## config.mk

```make
export PLATFORM = ihp-sg13g2
export DESIGN_NAME = serial_subtractor
export DESIGN_NICKNAME = d
export VERILOG_FILES = /design/src/rtl/serial_sub_pkg.sv /design/src/rtl/serial_subtractor_fs_cell.sv /design/src/rtl/serial_subtractor.sv
export SDC_FILE = /design/constraint.sdc
export NUM_CORES = 1
export LEC_CHECK = 0
export BUFFER_PORTS_ARGS = -buffer_cell sg13g2_buf_2
export CAP_MARGIN = 15
export CORE_UTILIZATION = 52
export DETAILED_ROUTE_END_ITERATION = 8
export PLACE_DENSITY = 0.75
export SETUP_SLACK_MARGIN = 0.1
export SKIP_CTS_REPAIR_TIMING = 1
export SLEW_MARGIN = 20
export SYNTH_ARGS = -nofsm -noshare
export SYNTH_HDL_FRONTEND = slang
export SYNTH_SLANG_ARGS = --single-unit
```

## constraint.sdc

```tcl
create_clock -name clk -period 1.52 [get_ports clk]
set_clock_uncertainty 0.2 [all_clocks]
set_input_delay 0.304 -clock clk [delete_from_list [all_inputs] [get_ports clk]]
set_output_delay 0.304 -clock clk [all_outputs]
set_load 0.05 [all_outputs]
```

## src/rtl/serial_sub_pkg.sv

```systemverilog
// Shared types and helpers for the bit-serial subtractor.
// Holds the FSM state encoding and the reference borrow function.
package serial_sub_pkg;

  typedef enum logic [1:0] {
    IDLE = 2'd0,
    RUN  = 2'd1,
    DONE = 2'd2
  } sub_state_e;

  function automatic logic sub_borrow(
    input logic x,
    input logic y,
    input logic bi
  );
    return (~x & y) | (y & bi) | (~x & bi);
  endfunction

endpackage

```

## src/rtl/serial_subtractor_fs_cell.sv

```systemverilog
// Combinational 1-bit full subtractor: d = x - y - bi.
// Reused once per clock by the serial datapath.
module fs_cell
  import serial_sub_pkg::*;
(
  input  logic x,
  input  logic y,
  input  logic bi,
  output logic d,
  output logic bo
);

  assign d  = x ^ y ^ bi;
  assign bo = sub_borrow(x, y, bi);

endmodule

```

## src/rtl/serial_subtractor.sv

```systemverilog
// Bit-serial subtractor, LSB first, one bit per clock, start/ready/done.
// Optional self-check of each result: define SERIAL_SUB_CHECK_EN.
module serial_subtractor
  import serial_sub_pkg::*;
#(
  parameter int WIDTH = 8,
  parameter int CNT_W = $clog2(WIDTH + 1)
) (
  input  logic             clk,
  input  logic             rst,
  input  logic             start,
  input  logic [WIDTH-1:0] a,
  input  logic [WIDTH-1:0] b,
  input  logic             bin,
  output logic             ready,
  output logic             busy,
  output logic             done,
  output logic [WIDTH-1:0] diff,
  output logic             bout
);

  sub_state_e       state;
  sub_state_e       nxt;
  logic [WIDTH-1:0] a_sh;
  logic [WIDTH-1:0] b_sh;
  logic [WIDTH-1:0] d_sh;
  logic             brr;
  logic [CNT_W-1:0] cnt;
  logic             cell_d;
  logic             cell_bo;
  logic             last;

  assign last  = (cnt == CNT_W'(WIDTH - 1));
  assign ready = (state == IDLE);
  assign busy  = (state == RUN);
  assign done  = (state == DONE);

  fs_cell u_cell (
    .x  (a_sh[0]),
    .y  (b_sh[0]),
    .bi (brr),
    .d  (cell_d),
    .bo (cell_bo)
  );

  // State register
  always_ff @(posedge clk) begin
    if (rst) state <= IDLE;
    else     state <= nxt;
  end

  // Next-state: accept, run WIDTH bits, pulse done
  always_comb begin
    nxt = state;
    unique case (state)
      IDLE:    if (start) nxt = RUN;
      RUN:     if (last)  nxt = DONE;
      DONE:    nxt = IDLE;
      default: nxt = IDLE;
    endcase
  end

  // Datapath: capture operands, shift one bit per cycle, latch result
  always_ff @(posedge clk) begin
    if (rst) begin
      a_sh <= '0;
      b_sh <= '0;
      d_sh <= '0;
      brr  <= 1'b0;
      cnt  <= '0;
      diff <= '0;
      bout <= 1'b0;
    end else begin
      unique case (state)
        IDLE: begin
          if (start) begin
            a_sh <= a;
            b_sh <= b;
            brr  <= bin;
            cnt  <= '0;
          end
        end
        RUN: begin
          brr  <= cell_bo;
          d_sh <= {cell_d, d_sh[WIDTH-1:1]};
          a_sh <= a_sh >> 1;
          b_sh <= b_sh >> 1;
          cnt  <= cnt + CNT_W'(1);
          if (last) begin
            diff <= {cell_d, d_sh[WIDTH-1:1]};
            bout <= cell_bo;
          end
        end
        default: ;
      endcase
    end
  end

`ifdef SERIAL_SUB_CHECK_EN
  logic [WIDTH-1:0] sh_a;
  logic [WIDTH-1:0] sh_b;
  logic             sh_bin;
  logic [WIDTH:0]   ref_res;

  assign ref_res = {1'b0, sh_a} - {1'b0, sh_b} - (WIDTH+1)'(sh_bin);

  // Shadow operands taken on the accepted start
  always_ff @(posedge clk) begin
    if (rst) begin
      sh_a   <= '0;
      sh_b   <= '0;
      sh_bin <= 1'b0;
    end else if (state == IDLE && start) begin
      sh_a   <= a;
      sh_b   <= b;
      sh_bin <= bin;
    end
  end

  // Compare the serial result with a parallel subtraction
  always_ff @(posedge clk) begin
    if (!rst && state == DONE) begin
      assert ({bout, diff} == ref_res)
      else $error("serial_subtractor: a=%h b=%h bin=%b got %b_%h",
                  sh_a, sh_b, sh_bin, bout, diff);
    end
  end
`endif

endmodule
```

==> reports/qor.txt, run 1 <==
Logic pwr share: 8.0%
Antenna Cells: 0
Nets: 360
Avg WL per Cell: 18.75 um
# IOs: 32
Pint: 1725 uW
Worst-path clk slew: 40 ps
CP max FO: 8
Die X: 119.6 um
Clock Power Share: 21.3%
Fill cells: 376
Main flop type after synthesis: dfrbpq_1
H-tree Lvls: 3
Final worst-path cycle share: 88.55%
Via Count: 1797
Synth top area share: 51.29%
Max-cap violations: 0
Most common library cells after synthesis: nor2_1 (70), dfrbpq_1 (39), a21oi_1 (35), nand2_1 (33), nor4_1 (12)
Core footprint: 6985 sq um
Crit end category: output pin
Main combinational cell family by area after synthesis: simple AND/OR/NAND/NOR gates
Synthesized flop and latch total: 39
Synth cell types: 27
Worst-skew pair later-pin latency: 220 ps
Total track usage: 6.534%
Max-fanout violation count: 0
Reg area: 1912 sq um
Reg2reg end: diff[1]$_SDFFE_PP0P_
Initial Util: 53.32%
Leak pwr: 0.1719 uW
Largest net degree at the start of global routing: 9
Drt pass-1 iters: 4
Crit Path Class: flip-flop to output pin
Slew @ Worst Pin: 272.6 ps
Sequential area share after synthesis: 51.29%
Iter 0 DRT Violations: 65
Simple-gate share of the synthesized area: 28.74%
Pwr Density: 462.4 nW/um^2
Die area: 14310 sq um
Initial antenna violation count: 0
Hold path cells: 2
Most frequent cell after synthesis: nor2_1
DRT antenna net count: 0
Synth top area cells: dfrbpq_1 (51%), nor2_1 (14%), a21oi_1 (8.5%)
Rel. slew slack: 89.13%
RSZ-0062 raised after global routing: false
CP Launch Type: flip-flop
Run status: finished, final reports clean
Max Clk Rate: 743.0 MHz
Num CTS Buffers: 9
Design Power: 2070 uW
Switching Share: 16.66%
Layout Utilization: 64.08%
Critical Path RT: 1020 ps
CP arrival: 840 ps
Hold Path End: b_sh[2]$_SDFFE_PP0P_
Hold path start: rst
DP HPWL: 4818 um
Switching power: 344.8 uW
CTS sink cnt: 39
Depth of the most critical reg-to-reg path: 6
Peak supply drop: 3643 uV
Clock Tree Buf Depth: 2
Area Growth Syn to Fin: 20.17%
Die Y: 119.6 um
Overflow after GRT: 0
Std cell rows: 22
Hold slack: 66.03 ps
Compound-gate portion of the synthesized area: 12.32%
Avg Cell Area, Syn: 14.84 sq um
Number of global-route vias before repair: 1813
GPL Wtd Cong: 0.4383
Global-route wire length before repair: 10370 um
Tapcells inserted: 0
Share of cells above drive strength 1: 14.45%
Mux contribution to synthesized area: 0.9742%
Slowest stage delay, CP: 190 ps
Worst path cell trace: nand2b_2 -> inv_8 -> buf_4 -> buf_8
Tmin final: 1346 ps
Final WL: 6355 um
Multi-input logic area: 1595 sq um
TritonCTS clock tree: done
Port bufs: 31
Worst R2R Setup Slack: 200 ps
Final Hold Viols: 0
Vias per cell: 5.301
Slew Viols, Final: 0
Mapped cell area: 3725 sq um
Worst r2r src: state[1]$_SDFFE_PP0P_
Yosys top cell by area: dfrbpq_1
Post-synthesis xor/xnor area fraction: 0.7794%
DRC: 0
Hold Path Class: input port to flip-flop
Final setup vio count: 0
CTS Root Cell: buf_4
CP max-delay cell: dfrbpq_1
Sequential Power Share: 70.7%
Cell count after synthesis: 251
YS warnings: 1
[worst max-delay path by stage]
stage	startpoint	slack (ps)	end
after floorplan	state[1]$_SDFFE_PP0P_	260	done
after global placement	start	200	a_sh[5]$_SDFFE_PP0P_
after detailed placement	start	150	a_sh[3]$_SDFFE_PP0P_
after CTS	state[0]$_SDFFE_PP0P_	-40	busy
after global routing	state[1]$_SDFFE_PP0P_	90	diff[1]$_SDFFE_PP0P_
final	state[1]$_SDFFE_PP0P_	170	busy
[worst max-delay path, delay by kind of cell (launching register included)]
kind / cells / cell delay, ps
buffers and inverters: 3 / 250
DFF: 1 / 190
and+or+nand+nor: 1 / 180
[final cells by class]
class	count	area share, %
Clock buffer	9	2.919
Multi-Input combinational cell	187	35.63
Timing Repair Buffer	57	11.15
Clock inverter	1	0.1216
Tie cell	39	6.323
Inverter	7	1.135
Sequential cell	39	42.72
[stage by stage]
step / std cells / area, sq um / setup slack (ps) / TNS, ps
6_report: 339 / 4476 / 174.0 / 0
5_1_grt: 339 / 4476 / 90.37 / 0
4_1_cts: 337 / 4434 / -41.90 / -41.90
3_5_place_dp: 327 / 4298 / 149.6 / 0
3_3_place_gp: 327 / 4298 / 204.9 / 0
2_1_floorplan: 289 / 4001 / 263.6 / 0
[routing by layer]
layer | up-vias | wire [um] | global-route usage, %
Metal3 | 30 | 2654 | 10.26
Metal5 | - | 0 | 0
Metal4 | 0 | 115 | 0
Metal2 | 766 | 3585 | 16.63
Metal1 | 1001 | - | -
[flip-flops by register name (all words and copies together), names as in the netlist]
name	cells
brr	1
a_sh	8
b_sh	8
state	2
cnt	4
d_sh	7
bout	1
diff	8
[kinds of logic (layout without fill, tap and decap cells)]
kind of cell | count (synthesis) | count (layout)
simple gates | 134 | 134
compound gates | 49 | 49
flops | 39 | 39
buf+inv | 24 | 74
xor+xnor | 2 | 2
mux | 2 | 2
other cells | 1 | 39
[power by group through the flow]
stage	clock network, uW	registers (uW)	logic (uW)
floorplan	0	1470	119
CTS	456	1460	158
detailed placement	0	1480	157
global route	498	1470	190
finish	440	1460	166
global placement	0	1480	155
[placed cells by master (no fill, tap or decap)]
master | netlist | routed
and4_1 | 1 | 1
xnor2_1 | 2 | 2
nor3_2 | 1 | 1
tiehi | 1 | 39
dfrbpq_1 | 39 | 38
buf_1 | 10 | 21
a21oi_1 | 35 | 35
nand2_1 | 33 | 33
dfrbpq_2 | 0 | 1
buf_8 | 1 | 1
nand2b_1 | 3 | 3
nor4_1 | 12 | 12
nor2b_1 | 5 | 5
nor2_1 | 70 | 70
o21ai_1 | 8 | 8
mux2_1 | 2 | 2
nor3_1 | 3 | 3
buf_4 | 2 | 10
nand3_1 | 1 | 1
nand2b_2 | 1 | 1
or2_1 | 1 | 1
a221oi_1 | 1 | 1
buf_2 | 4 | 34
a22oi_1 | 5 | 5
inv_1 | 6 | 7
nand4_1 | 1 | 1
and2_1 | 2 | 2
inv_8 | 1 | 1
Note: power is estimated with default switching activity, not from simulation.
==> run 2: changes to the inputs <==
--- a/config.mk
+++ b/config.mk
@@ -8,6 +8,7 @@
 export BUFFER_PORTS_ARGS = -buffer_cell sg13g2_buf_2
 export CAP_MARGIN = 15
 export CORE_UTILIZATION = 52
+export CTS_BUF_LIST = sg13g2_buf_8
 export DETAILED_ROUTE_END_ITERATION = 8
 export PLACE_DENSITY = 0.75
 export SETUP_SLACK_MARGIN = 0.1
==> run 2 against run 1 <==
Combinational power decreased by 2%. Total power grew 12%. Utilization up 0.91 points. Routed wire length shrank 0.57%. Via count is 0.39% lower. Flip-flop and latch count unchanged. Sequential power about the same. Count of clock-buffer cells in the layout did not move. Register-to-register slack is essentially flat. Maximum frequency fell by 1.4%. Critical path depth is the same. Worst hold slack improved by 23 ps. Critical endpoint unchanged. Largest cell class unchanged. Largest power group unchanged.
==> reports/qor.txt, run 2 (synthesis gave the netlist of run 1 again) <==
H-tree Lvls: 3
# IOs: 32
Leak pwr: 0.1708 uW
Worst-skew pair later-pin latency: 170 ps
Slowest stage delay, CP: 230 ps
CP max FO: 8
Pre-CTS setup slack: 149.6 ps
Worst r2r src: state[0]$_SDFFE_PP0P_
Port bufs: 31
Sum of negative setup slack: 0 ps
Worst setup margin: 154.7 ps
Via Count: 1790
Max-fanout violation count: 0
Avg WL per Cell: 18.64 um
Slew Viols, Final: 0
Total track usage: 6.476%
Global-route wire length before repair: 10370 um
Die X: 119.6 um
Depth of the most critical reg-to-reg path: 6
Most common cell after layout, fill and taps aside: nor2_1
CTS Root Cell: buf_8
Crit path buf inv count: 3
Tmin final: 1365 ps
TritonCTS clock tree: done
Antenna Cells: 0
RSZ-0062 raised after global routing: true
Final WL: 6319 um
Iter 0 DRT Violations: 62
Final non-filler cell total: 339
Final Hold Viols: 0
Final worst-path cycle share: 89.82%
Hold Path Class: flip-flop to flip-flop
Critical Path RT: 1020 ps
Hold path start: d_sh[1]$_SDFFE_PP0P_
CP arrival: 860 ps
Slew @ Worst Pin: 277.9 ps
Switching Share: 16.30%
Reg2reg end: diff[1]$_SDFFE_PP0P_
Sequential Power Share: 63.2%
Worst path cell trace: nand2b_2 -> inv_8 -> buf_2 -> buf_4
Design Power: 2322 uW
Worst R2R Setup Slack: 200 ps
Drt pass-1 iters: 4
Hold slack: 88.75 ps
Run status: finished, final reports clean
Number of global-route vias before repair: 1809
Num CTS Buffers: 9
Switching power: 378.3 uW
Pwr Density: 511.4 nW/um^2
Initial Util: 53.32%
Area Growth Syn to Fin: 21.87%
Largest delay contributor family on the critical path: buffers and inverters
DP HPWL: 4818 um
Tapcells inserted: 0
Nets: 360
Die area: 14310 sq um
Crit Path Class: flip-flop to output pin
Clock Power Share: 29.8%
CP max-delay cell: dfrbpq_1
Worst-path clk slew: 30 ps
GPL Wtd Cong: 0.4383
Final setup vio count: 0
Fill cells: 370
Placed cell count: 327
Max Clk Rate: 732.5 MHz
Peak supply drop: 3663 uV
Overflow after GRT: 0
Vias per cell: 5.280
Max-cap violations: 0
Rel. slew slack: 88.92%
Hold path cells: 2
DRT antenna net count: 0
Std cell rows: 22
Core footprint: 6985 sq um
DRC: 0
Share of cells above drive strength 1: 13.86%
Initial antenna violation count: 0
Pint: 1943 uW
Largest net degree at the start of global routing: 9
Die Y: 119.6 um
Regs by FF count: a_sh (8), b_sh (8), diff (8)
Logic pwr share: 7.0%
Crit end category: output pin
Clock Tree Buf Depth: 2
CP Launch Type: flip-flop
Hold Path End: diff[0]$_SDFFE_PP0P_
CTS sink cnt: 39
Most frequent cells in the layout: nor2_1 (70), dfrbpq_1 (39), tiehi (39), a21oi_1 (35), buf_2 (34)
[run 2: cell type report]
class,count,area [sq um],share of cell area [%]
inverters,7,50.80,1.119
flip-flops and latches,39,1911,42.09
clock inverters,1,5.443,0.1199
tie cells,39,283.0,6.235
clock buffers,9,212.3,4.676
multi-input cells,187,1595,35.13
repair buffers,57,482.6,10.63
[run 2: tightest hold or removal path: stages, from the launching register on]
cell and delay [ps]:
dfrbpq_1 170, nand2_1 30, a21oi_1 50
[run 2: how the worst max path moves through the flow]
stage                     cells after the start                   end                  start
final                                         4                  busy  state[0]$_SDFFE_PP0P_
after global routing                          4                  busy  state[0]$_SDFFE_PP0P_
after CTS                                     4                  busy  state[0]$_SDFFE_PP0P_
after detailed placement                      7  a_sh[3]$_SDFFE_PP0P_                  start
after global placement                        7  a_sh[5]$_SDFFE_PP0P_                  start
after floorplan                               3                  done  state[1]$_SDFFE_PP0P_
[run 2: per-layer routing]
layer   wire length [um]  GRT usage (%)
Metal2              3531          16.47
Metal3              2681          10.18
Metal4               106              0
Metal5                 0              0
[run 2: power by group through the flow]
stage | combinational, uW | sequential [uW] | clock, uW
floorplan | 119 | 1470 | 0
global placement | 155 | 1480 | 0
detailed placement | 157 | 1480 | 0
CTS | 158 | 1470 | 710
global route | 186 | 1470 | 750
finish | 162 | 1470 | 692
[run 2: per-stage QoR]
stage                     cell area, sq um  util (%)
after detailed placement              4298     61.53
after CTS                             4516     64.65
after floorplan                       4001         -
after global placement                4298     61.53
final                                 4540     64.99
after global routing                  4540     64.99
